$ cat config.mk
export PLATFORM = asap7
export DESIGN_NAME = thumb_multi_xfer_seq
export DESIGN_NICKNAME = d
export VERILOG_FILES = /design/src/rtl/thumb_multi_xfer_seq.sv
export SDC_FILE = /design/constraint.sdc
export NUM_CORES = 1
export LEC_CHECK = 0
export ABC_AREA = 1
export BUFFER_PORTS_ARGS = -buffer_cell BUFx2_ASAP7_75t_R
export CAP_MARGIN = 20
export CORE_MARGIN = 2.5
export CORE_UTILIZATION = 58
export CORNER = WC
export CTS_CLUSTER_SIZE = 28
export DETAILED_ROUTE_END_ITERATION = 16
export HOLD_SLACK_MARGIN = 5.0
export PLACE_DENSITY_LB_ADDON = 0.12
export SLEW_MARGIN = 20
export SYNTH_ARGS = -nofsm -noshare
export SYNTH_HDL_FRONTEND = slang
export SYNTH_SLANG_ARGS = --single-unit
$ cat constraint.sdc
# times in ps, capacitances in fF
create_clock -name clk -period 1152 [get_ports clk]
set_input_delay 57.6 -clock clk [delete_from_list [all_inputs] [get_ports clk]]
set_output_delay 57.6 -clock clk [all_outputs]
set_load 2 [all_outputs]
$ cat src/rtl/thumb_multi_xfer_seq.sv
// Thumb LDM/STM/PUSH/POP sequencer: walks the register list lowest-first with one word transfer per register, then issues base writeback.
// Optional abort support is enabled by defining MULTI_XFER_ABORT_EN.
module thumb_multi_xfer_seq #(
  parameter int unsigned ADDR_W = 32,
  parameter int unsigned SP_IDX = 13,
  parameter int unsigned LR_IDX = 14,
  parameter int unsigned PC_IDX = 15
) (
  input  logic              clk,
  input  logic              rst_n,
  input  logic              start,
  output logic              start_ready,
  input  logic [1:0]        op,
  input  logic [8:0]        reg_list,
  input  logic [2:0]        base_reg,
  input  logic [ADDR_W-1:0] base_val,
  output logic              busy,
  output logic              mem_req,
  output logic              mem_we,
  output logic [ADDR_W-1:0] mem_addr,
  output logic [3:0]        mem_reg,
  input  logic              mem_ack,
  output logic              wb_en,
  output logic [3:0]        wb_reg,
  output logic [ADDR_W-1:0] wb_val,
  output logic              pc_load,
`ifdef MULTI_XFER_ABORT_EN
  input  logic              mem_abort,
  output logic              abort,
`endif
  output logic              done
);

  localparam int unsigned LIST_W = 9;
  localparam int unsigned CNT_W  = 4;
  localparam int unsigned REG_W  = 4;

  localparam logic [1:0] OP_LDM  = 2'b00;
  localparam logic [1:0] OP_PUSH = 2'b10;
  localparam logic [1:0] OP_POP  = 2'b11;

  typedef enum logic [1:0] {IDLE, XFER, DONE} state_t;

  state_t              state_q, state_d;
  logic [1:0]          op_q, op_d;
  logic [LIST_W-1:0]   list_q, list_d;
  logic [2:0]          base_q, base_d;
  logic [ADDR_W-1:0]   wbv_q, wbv_d;
  logic                base_in_q, base_in_d;
  logic                pc_q, pc_d;

  logic                start_ready_d, busy_d, mem_req_d, mem_we_d;
  logic [ADDR_W-1:0]   mem_addr_d, wb_val_d;
  logic [REG_W-1:0]    mem_reg_d, wb_reg_d;
  logic                wb_en_d, pc_load_d, done_d;
`ifdef MULTI_XFER_ABORT_EN
  logic                abort_d;
`endif

  logic [LIST_W-1:0]   eff_list, rest_list;
  logic [CNT_W-1:0]    n_cnt;
  logic [ADDR_W-1:0]   four_n;

  // Architectural register for the lowest set list bit; bit 8 is LR or PC depending on op.
  function automatic logic [REG_W-1:0] reg_of(input logic [LIST_W-1:0] l, input logic [1:0] o);
    reg_of = '0;
    for (int i = int'(LIST_W) - 1; i >= 0; i--) begin
      if (l[i]) begin
        if (i == int'(LIST_W) - 1) reg_of = (o == OP_PUSH) ? REG_W'(LR_IDX) : REG_W'(PC_IDX);
        else                       reg_of = REG_W'(i);
      end
    end
  endfunction

  always_comb begin
    eff_list = (op[1]) ? reg_list : {1'b0, reg_list[7:0]};
    n_cnt    = '0;
    for (int i = 0; i < int'(LIST_W); i++) n_cnt = n_cnt + CNT_W'(eff_list[i]);
    four_n    = ADDR_W'(n_cnt) << 2;
    rest_list = list_q & (list_q - LIST_W'(1));
  end

  // Next state and next registered outputs.
  always_comb begin
    state_d       = state_q;
    op_d          = op_q;
    list_d        = list_q;
    base_d        = base_q;
    wbv_d         = wbv_q;
    base_in_d     = base_in_q;
    pc_d          = pc_q;
    start_ready_d = 1'b0;
    busy_d        = 1'b0;
    mem_req_d     = 1'b0;
    mem_we_d      = 1'b0;
    mem_addr_d    = '0;
    mem_reg_d     = '0;
    wb_en_d       = 1'b0;
    wb_reg_d      = '0;
    wb_val_d      = '0;
    pc_load_d     = 1'b0;
    done_d        = 1'b0;
`ifdef MULTI_XFER_ABORT_EN
    abort_d       = 1'b0;
`endif
    case (state_q)
      IDLE: begin
        start_ready_d = 1'b1;
        if (start) begin
          start_ready_d = 1'b0;
          busy_d        = 1'b1;
          op_d          = op;
          list_d        = eff_list;
          base_d        = base_reg;
          base_in_d     = reg_list[base_reg];
          pc_d          = eff_list[8];
          wbv_d         = (op == OP_PUSH) ? base_val - four_n : base_val + four_n;
          if (n_cnt == '0) begin
            state_d = DONE;
            done_d  = 1'b1;
          end else begin
            state_d    = XFER;
            mem_req_d  = 1'b1;
            mem_we_d   = op[1] ^ op[0];
            mem_addr_d = (op == OP_PUSH) ? base_val - four_n : base_val;
            mem_reg_d  = reg_of(eff_list, op);
          end
`ifdef MULTI_XFER_ABORT_EN
          if (mem_addr_d[1:0] != 2'b00) begin
            state_d    = DONE;
            done_d     = 1'b1;
            abort_d    = 1'b1;
            mem_req_d  = 1'b0;
            mem_we_d   = 1'b0;
            mem_addr_d = '0;
            mem_reg_d  = '0;
          end
`endif
        end
      end
      XFER: begin
        busy_d     = 1'b1;
        mem_req_d  = 1'b1;
        mem_we_d   = mem_we;
        mem_addr_d = mem_addr;
        mem_reg_d  = mem_reg;
        if (mem_ack) begin
          list_d = rest_list;
          if (rest_list == '0) begin
            state_d    = DONE;
            mem_req_d  = 1'b0;
            mem_we_d   = 1'b0;
            mem_addr_d = '0;
            mem_reg_d  = '0;
            done_d     = 1'b1;
            wb_en_d    = (op_q != OP_LDM) || !base_in_q;
            wb_reg_d   = op_q[1] ? REG_W'(SP_IDX) : {1'b0, base_q};
            wb_val_d   = wbv_q;
            pc_load_d  = (op_q == OP_POP) && pc_q;
          end else begin
            mem_addr_d = mem_addr + ADDR_W'(4);
            mem_reg_d  = reg_of(rest_list, op_q);
          end
`ifdef MULTI_XFER_ABORT_EN
          if (mem_abort) begin
            state_d    = DONE;
            list_d     = '0;
            mem_req_d  = 1'b0;
            mem_we_d   = 1'b0;
            mem_addr_d = '0;
            mem_reg_d  = '0;
            done_d     = 1'b1;
            abort_d    = 1'b1;
            wb_en_d    = 1'b0;
            wb_reg_d   = '0;
            wb_val_d   = '0;
            pc_load_d  = 1'b0;
          end
`endif
        end
      end
      DONE: begin
        state_d       = IDLE;
        start_ready_d = 1'b1;
        list_d        = '0;
      end
      default: state_d = IDLE;
    endcase
  end

  always_ff @(posedge clk or negedge rst_n) begin
    if (!rst_n) begin
      state_q     <= IDLE;
      op_q        <= '0;
      list_q      <= '0;
      base_q      <= '0;
      wbv_q       <= '0;
      base_in_q   <= 1'b0;
      pc_q        <= 1'b0;
      start_ready <= 1'b1;
      busy        <= 1'b0;
      mem_req     <= 1'b0;
      mem_we      <= 1'b0;
      mem_addr    <= '0;
      mem_reg     <= '0;
      wb_en       <= 1'b0;
      wb_reg      <= '0;
      wb_val      <= '0;
      pc_load     <= 1'b0;
      done        <= 1'b0;
`ifdef MULTI_XFER_ABORT_EN
      abort       <= 1'b0;
`endif
    end else begin
      state_q     <= state_d;
      op_q        <= op_d;
      list_q      <= list_d;
      base_q      <= base_d;
      wbv_q       <= wbv_d;
      base_in_q   <= base_in_d;
      pc_q        <= pc_d;
      start_ready <= start_ready_d;
      busy        <= busy_d;
      mem_req     <= mem_req_d;
      mem_we      <= mem_we_d;
      mem_addr    <= mem_addr_d;
      mem_reg     <= mem_reg_d;
      wb_en       <= wb_en_d;
      wb_reg      <= wb_reg_d;
      wb_val      <= wb_val_d;
      pc_load     <= pc_load_d;
      done        <= done_d;
`ifdef MULTI_XFER_ABORT_EN
      abort       <= abort_d;
`endif
    end
  end

endmodule

### After elaboration in Yosys (flattened, before gate mapping)

Cells that the tools add are included.

| storage, ports and cells | value |
|---|---|
| word-level logic and storage cells | 128 |
| output and inout port bits | 79 |
| register bits | 129 |

| operators by class | value |
|---|---|
| bitwise logic cells | 2 |
| reduce and logical (&&, ||, !) cells | 12 |
| add/subtract/negate cells | 12 |
| mux-type cells | 75 |
| equal/unequal tests | 8 |
| magnitude comparators | 1 |

Operator list:

| operator | count |
|---|---|
| 32-bit 2-to-1 mux | 9 |
| 4-bit 2-to-1 mux | 26 |
| 32-bit case mux with 2 select lines | 1 |
| 32-bit by 3-bit adder with 32-bit output (second input constant) | 1 |
| 32-bit by 6-bit adder with 32-bit output | 1 |
| 32-bit by 6-bit subtractor with 32-bit output | 1 |
| 9-bit 2-to-1 mux | 3 |
| 9-bit case mux with 3 select lines | 1 |
| 1-bit 2-to-1 mux | 23 |
| 4-bit by 1-bit adder with 4-bit output | 5 |
| 1-bit case mux with 2 select lines | 5 |
| 9-bit AND | 1 |
| 9-bit logical NOT | 1 |
| 9-bit by 1-bit subtractor with 9-bit output (second input constant) | 1 |
| 2-bit equality test (second input constant) | 4 |
| 2-bit 2-to-1 mux | 4 |
| 4-bit case mux with 2 select lines | 1 |
| 2-bit inequality test (second input constant) | 3 |
| 3-bit AND reduction | 2 |
| 3-bit by 5-bit less-than comparator with 1-bit output (second input constant) | 1 |
| 3-bit by 1-bit adder with 4-bit output | 1 |
| 4-bit logical NOT | 1 |
| 2-bit case mux with 2 select lines | 1 |
| 2-bit AND reduction | 2 |
| 11 further kinds | 11 |

### Logic depth before layout (Yosys ltp)

Gate-level depths: netlist of run 1.

| logic depth | value |
|---|---|
| depth after elaboration | 14 |
| mapped depth | 22 |
| depth with buffers taken out | 20 |

### Worst setup path before layout of run 1

OpenSTA, ideal clock, no wires.

| timing path | value |
|---|---|
| kind | input to register |
| start | input port reg_list[0] |
| end | register wbv_q[16] |
| cell stages on the path | 19 |
| data arrival time | 1029.0 ps |
| setup slack | 83.2 ps |
| path buffers | 0 |
| data required time | 1112.3 ps |
| cell sequence | INVx1 -> FAx1 -> FAx1 -> INVx1 -> FAx1 -> INVx1 -> FAx1 -> XOR2x2 -> INVx1 -> FAx1 -> INVx1 -> OAI21x1 -> OAI21x1 -> NOR2x2 -> NAND2x2 -> OAI21x1 -> NOR2x2 -> NOR2x1 -> AOI22x1 |

| between the ends | value |
|---|---|
| longest elaborated chain between the ends | 11 |

Ends and longest elaborated chain:

| item | RTL line | RTL |
|---|---|---|
| start: declaration | 14 | `input logic [8:0] reg_list,` |
| 9-bit 2-to-1 mux (*) | 76 | `eff_list = (op[1]) ? reg_list : {1'b0, reg_list[7:0]};` |
| 1-bit by 1-bit adder with 2-bit output (*) | 78 | `for (int i = 0; i < int'(LIST_W); i++) n_cnt = n_cnt + CNT_W'(eff_list[i]);` |
| 2-bit by 1-bit adder with 3-bit output (*) | 78 |  |
| 3-bit by 1-bit adder with 4-bit output (*) | 78 |  |
| 4-bit by 1-bit adder with 4-bit output (*) (5 in series) | 78 |  |
| 32-bit by 6-bit adder with 32-bit output or 32-bit by 6-bit subtractor with 32-bit output (tied branches) | 117 | `wbv_d = (op == OP_PUSH) ? base_val - four_n : base_val + four_n;` |
| 32-bit 2-to-1 mux (*) | 117 |  |
| end signal: assignment | 219 | `wbv_q <= wbv_d;` |
| end: declaration | 48 | `logic [ADDR_W-1:0] wbv_q, wbv_d;` |

Mark *: on every way between the ends. The rest lies on a longest branch, timed or not.
A chain may end at the register's enable or synchronous reset.

### Worst setup path after layout of run 1

| timing path | value |
|---|---|
| start | input port reg_list[1] |
| end | register mem_addr[28] |

| between the ends | value |
|---|---|
| longest elaborated chain between the ends | 14 |

Ends and longest elaborated chain:

| item | RTL line | RTL |
|---|---|---|
| 9-bit 2-to-1 mux (*) | 76 |  |
| 1-bit by 1-bit adder with 2-bit output (*) | 78 |  |
| 2-bit by 1-bit adder with 3-bit output (*) | 78 |  |
| 3-bit by 1-bit adder with 4-bit output (*) | 78 |  |
| 4-bit by 1-bit adder with 4-bit output (*) (5 in series) | 78 |  |
| 32-bit by 6-bit subtractor with 32-bit output | 125 | `mem_addr_d = (op == OP_PUSH) ? base_val - four_n : base_val;` |
| 32-bit 2-to-1 mux | 125 |  |
| 32-bit 2-to-1 mux (*) | 118 | `if (n_cnt == '0) begin` |
| 32-bit 2-to-1 mux (*) | 109 | `if (start) begin` |
| 32-bit case mux with 2 select lines (*) | 106 | `case (state_q)` |
| end signal: assignment | 226 | `mem_addr <= mem_addr_d;` |
| end: declaration | 20 | `output logic [ADDR_W-1:0] mem_addr,` |

Marked as above.

==> impl_metrics.toml, run 1 <==
[status]
status = "completed"

[clock_network]
cts_made_buffers = 17
cts.clk_slew.worst_paths_ps = 25
ctsLongestPathBuffers = 2
cts_tree = "built"
cts_max_level = 4
cts.sinks = 129
root_buffer = "BUFx4"
clk_latency_ps = 126

[job]
drv_cap = 0

[timing]
hold_viol = 0
fin_crit_sh_pct = 91.4
setup_viol = 0
relSlewSlack_pct = 24.6
clock.fmax_ghz = 0.949
drv_slew = 0
holdWs_ps = 7.92
final.setup.tns_ps = 0
fin_crit_ps = 1053
tightest_slew_ps = 241
skew_ps = 8.98
rsz0062_at_grt = "false"

[route]
vias = 11191
route.detailed.drc = 0
dr.first_iter.drc_count = 253
avgRoutedWirePerCell_um = 2.34
viasPerCell = 7.23
drtPass1Iterations = 4
routed_wl_mm = 3.62
ant_nets = 0

[die]
fp.dieH_um = 20.7
core_um2 = 240
row_count = 57
fp.dieArea_um2 = 427
die_w_um = 20.7
io_pins = 129
start_util_pct = 59.3

[worst_setup_path]
critical-path-max-stage-delay_ps = 144
critPathLaunch = "reg_list[1]"
crit_path_start_kind = "input pin"
timing.rr.start = "state_q[0]$_DFFE_PN0P_"
slowest_stage = "FAx1"
path_class = "input pin to flip-flop"
cp-end-kind = "flip-flop"
path_delay_family = "adder cells"
critical_path_buf_inv_count = 8
crit_chain = "BUFx2, BUFx2, INVx1, FAx1, FAx1, INVx1, FAx1, INVx1, FAx1, NOR2x1, INVx1, FAx1, INVx1, OAI21x1, OAI21x1, BUFx2, NOR2x2, NAND2x2, AND2x2, NOR2x1, OAI21x1, AOI21x1"
cp.required_ps = 1234
arrival_ps = 1135
path_max_fanout = 5

[yosys]
synthAdderAreaFrac_pct = 1.33
synthXorXnorAreaFrac_pct = 3.39
netlist_top_cells_area = "DFFASRHQNx1 34%, NOR2x1 8.6%, AOI21x1 7.5%"
async_reset_ff_share_pct = 100
yosysWarningCount = 1
yosys-top-cells-count = "180 x INVx1, 140 x NOR2x1, 129 x DFFASRHQNx1, 91 x AOI21x1, 84 x AND3x1"
synth_top_flop_cell = "DFFASRHQNx1"
yosysTopAreaCellShare_pct = 34.3
synth-compound-area-share_pct = 23.5
synth_cell_types = 40
synth_comb_area_leader = "simple AND/OR/NAND/NOR gates"
yosys.area_share.simple_pct = 28.6
synth.avg_cell_area_um2 = 0.124
yosysMostFrequentCell = "INVx1"
syn_area_um2 = 142
synth_cells = 1151
synth.largest_area_cell = "DFFASRHQNx1"
ys_ff_latch = 129
seq_area_frac_synth_pct = 34.3

[global_routing]
grt_use_m4_pct = 3.30
m3_usage_pct = 21.2
overflow = 0
grtUsageTotal_pct = 10.1
grt_first_pass_wirelength_mm = 5.57
gr-max-usage-layer = "M2"
grt_pass1_vias = 10104
grtUsagem2_pct = 22.3
grt_max_degree = 67

[power]
ir_drop_uv = 1980
leakage_nw = 1600
powerDensity_mw_per_mm2 = 3760

[min_path]
hp-start = "base_val[5]"
hp-class = "input pin to flip-flop"

[place]
port-buffer-count = 128
gp_congestion = 0.615
place_area_um2 = 158
dp.final_hpwl_mm = 2.76
dp_cells = 1484

[final_layout]
largestRegisters = "mem_addr (32), wb_val (32), wbv_q (32)"
nets = 1479
fin_area_um2 = 167
final_util_pct = 69.7
layout-drive-gt1-share_pct = 25.0
final_cells = 1548
n_antenna_cell = 0
syn2layout_area_growth_pct = 17.5
-- worst paths after layout --
path	end	slack [ps]	cells past startpoint
max	mem_addr[28]$_DFFE_PN0P_	99	22
min	mem_addr[5]$_DFFE_PN0P_	8	5
max reg2reg	mem_reg[3]$_DFFE_PN0P_	479	8
min reg2reg	mem_reg[3]$_DFFE_PN0P_	82	1
max in group asynchronous	mem_addr[20]$_DFFE_PN0P_	1013	5
min in group asynchronous	start_ready$_DFF_PN1_	12	5
-- cells in the final DEF (no fill, tap or decap), drive strengths merged, types with 2 or more instances in the layout --
master,n
AO22,5
DFFASRHQN,129
NAND3,13
INV,194
NAND2,88
MAJ,2
XOR2,30
AND3,85
TIEHI,129
AND5,2
OR3,18
AND4,17
NOR2,146
OA21,33
OR4,3
AO21,73
AOI22,22
OAI21,75
CKINVDC,6
FA,8
NOR3,3
AND2,62
BUF,195
AOI21,91
-- what timing repair did --
item | 4_1_cts | 5_1_grt
setup buffers | 0 | 0
endpoints found under the hold margin | 90 | 1
hold buffers | 29 | 1
-- worst reg2reg max path: stages (launching register included) --
cell and delay, ps:
DFFASRHQNx1 113, AND3x1 48, BUFx3 66, INVx2 90
NOR2x1 95, INVx1 90, OR5x1 83, AO21x1 39
OAI21x1 14
-- logic make-up (layout without fill, tap and decap cells) --
| logic type | Yosys count | after routing |
|---|---|---|
| AO/OA/AOI/OAI | 303 | 303 |
| XOR/XNOR | 30 | 30 |
| adder cells (fa/ha/maj) | 10 | 10 |
| buffers and inverters | 240 | 395 |
| flip-flops | 129 | 129 |
| other | 1 | 129 |
| AND/OR/NAND/NOR | 438 | 438 |
-- routing by layer --
layer | up-vias | routed length (um)
M2 | 6142 | 1220
M1 | 4123 | -
M5 | 0 | 95
M6 | 0 | 0
M7 | - | 0
M3 | 829 | 1840
M4 | 97 | 465
-- area by class of cell --
type | count | area, um2
sequential | 129 | 48.9
tap | 114 | 3.32
tie | 129 | 5.64
clock inverter | 14 | 2.83
clock buffer | 18 | 3.57
timing repair buffer | 177 | 13.8
multi-input combinational | 781 | 81.0
inverter | 186 | 8.28
fill | 1344 | 72.8
-- power breakdown --
part / total [mW] / internal [mW] / switching, mW
combinational: 0.325 / 0.141 / 0.184
clock: 0.112 / 0.0580 / 0.0536
sequential: 0.192 / 0.156 / 0.0349
-- per-stage QoR --
stage,power [mW],setup slack (ps)
3_5_place_dp,0.516,11.5
2_1_floorplan,0.451,83.2
6_report,0.629,98.5
3_3_place_gp,0.514,40.9
4_1_cts,0.630,103
5_1_grt,0.653,51.0
Note: power is estimated with default switching activity, not from simulation.
==> inputs of run 2 (changes only) <==
CAP_MARGIN = 10   (was 20)
CORE_ASPECT_RATIO = 1.5   (was unset)
CORE_UTILIZATION = 54   (was 58)
clock period = 871 ps   (was 1152 ps; I/O delays follow)
==> impl_metrics.toml, run 2 (synthesized netlist as in run 1, its figures left out) <==
[status]
status = "completed"

[route]
viasPerCell = 6.77
dr.first_iter.drc_count = 144
drtPass1Iterations = 4
avgRoutedWirePerCell_um = 2.22
ant_nets = 0
routed_wl_mm = 3.73
vias = 11387
route.detailed.drc = 0

[timing]
drv_slew = 0
setup_viol = 0
hold_viol = 0
tightest_slew_ps = 244
skew_ps = 9.15
fin_crit_ps = 836
relSlewSlack_pct = 23.8
holdWs_ps = 9.63
setup_slack_ps = 35.3
clock.fmax_ghz = 1.20
fin_crit_sh_pct = 95.9

[worst_setup_path]
cp-end-kind = "flip-flop"
path_common_cell = "FAx1"
critical-path-max-stage-delay_ps = 105
crit_path_start_kind = "input pin"
crit_chain = "BUFx2, INVx11, FAx1, FAx1, INVx1, FAx1, INVx1, FAx1, BUFx3, XOR2x2, INVx3, FAx1, INVx1, OAI21x1, OAI21x1, BUFx2, NOR2x2, NAND2x2, OAI21x1, NOR2x1, OAI21x1, AOI21x1"
path_class = "input pin to flip-flop"
path_max_fanout = 4
path_delay_family = "adder cells"
arrival_ps = 923
slowest_stage = "FAx1"
cp.required_ps = 958
critical_path_buf_inv_count = 8

[global_routing]
grt_pass1_vias = 10488
grt_max_degree = 82
grtUsageTotal_pct = 9.90
overflow = 0
grt_first_pass_wirelength_mm = 5.74

[die]
core_um2 = 256
fp.dieArea_um2 = 455
start_util_pct = 55.6
io_pins = 129
row_count = 72
fp.dieH_um = 24.9
die_w_um = 18.3

[place]
dp_slack_ps = -169
dp.final_hpwl_mm = 2.93
port-buffer-count = 128
gp_congestion = 0.595

[power]
ir_drop_uv = 1570
leakage_nw = 1730
powerDensity_mw_per_mm2 = 4820

[min_path]
hp-class = "input pin to flip-flop"

[clock_network]
cts_made_buffers = 17
cts.sinks = 129
cts_max_level = 4
cts.clk_slew.worst_paths_ps = 24
clk_latency_ps = 130
ctsLongestPathBuffers = 2
cts_tree = "built"
root_buffer = "BUFx4"

[final_layout]
n_antenna_cell = 0
nets = 1582
largestRegisters = "mem_addr (32), wb_val (32), wbv_q (32)"
layout_common_cells = "260 x BUFx2, 171 x INVx1, 139 x NOR2x1"
syn2layout_area_growth_pct = 22.9
layout-drive-gt1-share_pct = 30.8
layout_commonest_cell = "BUFx2"

[job]
drv_cap = 0
-- run 2: cell types whose count changed in the layout (fill, tap and decap cells not counted), moves of 4 or more --
| cell | delta |
|---|---|
| INVx1 | -7 |
| BUFx6f | +4 |
| BUFx3 | +8 |
| BUFx2 | +93 |
-- run 2: through the flow --
step                      instances  setup TNS, ps  power (mW)  utilization [%]  cell area (um2)
after floorplan                1279          -5679       0.599                -              149
after global placement         1579          -8426       0.698             64.3              165
after detailed placement       1579          -8945       0.699             64.3              165
after CTS                      1675              0       0.845             68.2              175
after global routing           1681          -6.25       0.877             68.4              175
final                          1681              0       0.844             68.4              175
-- run 2: final timing paths --
| path | slack (ps) | end | cells past startpoint | start |
|---|---|---|---|---|
| setup / recovery | 35 | mem_addr[28]$_DFFE_PN0P_ | 22 | reg_list[1] |
| hold / removal | 10 | wbv_q[30]$_DFFE_PN0P_ | 6 | base_val[30] |
| setup reg to reg | 186 | mem_addr[28]$_DFFE_PN0P_ | 10 | list_q[2]$_DFFE_PN0P_ |
| hold reg to reg | 81 | wb_val[22]$_DFF_PN0_ | 1 | wbv_q[22]$_DFFE_PN0P_ |
| max in group asynchronous | 746 | wbv_q[28]$_DFFE_PN0P_ | 5 | rst_n |
| min in group asynchronous | 19 | mem_reg[0]$_DFFE_PN0P_ | 5 | rst_n |
-- run 2: layout make-up --
type | count | area [um2]
Fill cell | 1510 | 81.1
Inverter | 186 | 8.62
Sequential cell | 129 | 48.9
Multi-Input combinational cell | 781 | 81.3
Tap cell | 144 | 4.20
Tie cell | 129 | 5.64
Clock inverter | 13 | 1.50
Clock buffer | 19 | 3.62
Timing Repair Buffer | 280 | 21.3
-- run 2: power breakdown --
part	switching [mW]	internal [mW]
Combinational	0.253	0.199
Clock	0.0641	0.0745
Sequential	0.0453	0.207
-- run 2: tightest hold or removal path, stage by stage --
cell	delay (ps)
BUFx2	23
BUFx2	35
OAI21x1	15
AOI21x1	15
OAI21x1	19
OAI21x1	13
-- run 2: repair_timing --
item / in CTS / in global routing
setup buffers: 1 / 1
hold buffers: 63 / 3
hold endpoints to repair: 106 / 3
pin swaps: 1 / 1
endpoints found under the setup margin: 51 / 51
-- run 2: routing by layer --
metal / wire, um / up-vias / part of all wire, % / global-route usage (%)
M7: 0 / - / 0 / 0
M6: 0 / 0 / 0 / 0
M5: 96 / 0 / 2.6 / 2.18
M4: 397 / 81 / 11 / 3.27
M3: 1990 / 721 / 53 / 22.1
M2: 1240 / 6258 / 33 / 20.1
M1: - / 4327 / - / -
==> inputs of run 3 (changes only) <==
PLACE_DENSITY = 0.81   (was unset)
PLACE_DENSITY_LB_ADDON = unset   (was 0.12)
REMOVE_ABC_BUFFERS = 1   (was unset)
==> impl_metrics.toml, run 3 (synthesized netlist as in run 1, its figures left out) <==
[status]
status = "completed"

[route]
m3WireLength_mm = 2.05
wl_m2_mm = 1.12
dr.first_iter.drc_count = 167
avgRoutedWirePerCell_um = 2.21
viasPerCell = 6.89
wl_m4_um = 450
ant_nets = 0
drtPass1Iterations = 4
routed_wl_mm = 3.75
vias = 11661
route.detailed.drc = 0

[min_path]
hp-class = "input pin to flip-flop"

[worst_setup_path]
cp.required_ps = 951
cp-end-kind = "flip-flop"
arrival_ps = 934
critical_path_buf_inv_count = 7
path_class = "input pin to flip-flop"
path_common_cell = "FAx1"
path_delay_family = "adder cells"
crit_path_start_kind = "input pin"
critical-path-max-stage-delay_ps = 108
crit_chain = "BUFx3, INVx2, FAx1, FAx1, INVx1, FAx1, INVx1, FAx1, BUFx3, XOR2x2, INVx3, FAx1, INVx1, OAI21x1, OAI21x1, NOR2x2, NAND2x2, OAI21x1, NOR2x2, NOR2x1, AOI22x1"
slowest_stage = "FAx1"
path_max_fanout = 4

[timing]
hold_viol = 0
fin_crit_ps = 854
setup_slack_ps = 17.0
holdWs_ps = 10.4
tightest_slew_ps = 250
setup_viol = 0
relSlewSlack_pct = 21.8
skew_ps = 8.98
fin_crit_sh_pct = 98.0
drv_slew = 0
clock.fmax_ghz = 1.17
final.setup.tns_ps = 0

[die]
core_um2 = 256
start_util_pct = 55.6
fp.dieArea_um2 = 455
die_w_um = 18.3
row_count = 72
io_pins = 129
fp.dieH_um = 24.9

[place]
dp_slack_ps = -162
gp_congestion = 0.615
place_area_um2 = 165
dp.final_hpwl_mm = 2.93
port-buffer-count = 128

[final_layout]
largestRegisters = "mem_addr (32), wb_val (32), wbv_q (32)"
multi_input_area_um2 = 81.4
layout_common_cells = "259 x BUFx2, 173 x INVx1, 138 x NOR2x1"
seq_area_um2 = 48.9
nets = 1593
n_fill_cell = 1368
n_antenna_cell = 0
syn2layout_area_growth_pct = 23.5
layout-drive-gt1-share_pct = 31.2
layout_commonest_cell = "BUFx2"
fin_area_um2 = 176

[global_routing]
grt_max_degree = 73
grt_first_pass_wirelength_mm = 5.72
overflow = 0
grtUsageTotal_pct = 9.85
grt_pass1_vias = 10649

[power]
ir_drop_uv = 1650
p_total_mw = 0.854
leakage_nw = 1760
powerDensity_mw_per_mm2 = 4850

[clock_network]
ctsLongestPathBuffers = 2
cts.sinks = 129
cts_max_level = 4
cts.clk_slew.worst_paths_ps = 24
clk_latency_ps = 130
cts_tree = "built"
root_buffer = "BUFx4"
cts_made_buffers = 17

[job]
drv_cap = 0
-- run 3: routing by layer --
layer | vias up | global-route usage (%) | part of all wire [%]
M2 | 6359 | 19.1 | 30
M1 | 4350 | - | -
M6 | 0 | 0 | 0
M5 | 0 | 2.72 | 3.5
M7 | - | 0 | 0
M3 | 845 | 22.5 | 55
M4 | 107 | 3.11 | 12
-- run 3: worst min-delay path, delay by kind of cell --
kind	cells	cell delay [ps]
buffers and inverters	2	56
AOI/OAI and AO/OA	2	63
-- run 3: final cells by class --
cell class | count | share of cell area, %
clock buffer | 22 | 2.37
clock inverter | 10 | 0.522
inverter | 186 | 4.76
multi-input combinational | 781 | 46.3
sequential | 129 | 27.8
tap | 144 | 2.39
tie | 129 | 3.21
timing repair buffer | 291 | 12.7
-- run 3: power by group --
part / leakage [nW] / switching, mW / total (mW) / internal [mW]
Combinational: 1360 / 0.256 / 0.460 / 0.202
Clock: 99.8 / 0.0598 / 0.142 / 0.0819
Sequential: 291 / 0.0450 / 0.252 / 0.207
Total: 1760 / 0.361 / 0.854 / 0.491
-- run 3: worst paths after layout --
path	start	slack (ps)	depth (start not counted)	endpoint
setup / recovery	reg_list[0]	17	21	wbv_q[16]$_DFFE_PN0P_
hold / removal	reg_list[2]	10	4	list_q[2]$_DFFE_PN0P_
setup reg to reg	list_q[2]$_DFFE_PN0P_	212	9	pc_load$_DFF_PN0_
hold reg to reg	mem_reg[3]$_DFFE_PN0P_	82	1	mem_reg[3]$_DFFE_PN0P_
max in group asynchronous	rst_n	740	5	wb_val[25]$_DFF_PN0_
min in group asynchronous	rst_n	17	5	wb_val[3]$_DFF_PN0_
-- run 3: timing repair --
item                                    CTS  global route
hold buffers                             59             3
endpoints found under the setup margin   49            51
endpoints found under the hold margin   111             3
pin swaps                                 1            23
setup buffers                             2             8
-- run 3: metrics by stage --
stage | utilization (%) | instances
5_1_grt | 68.7 | 1692
2_1_floorplan | - | 1225
3_5_place_dp | 64.2 | 1586
3_3_place_gp | 64.1 | 1584
4_1_cts | 68.0 | 1679
6_report | 68.7 | 1692
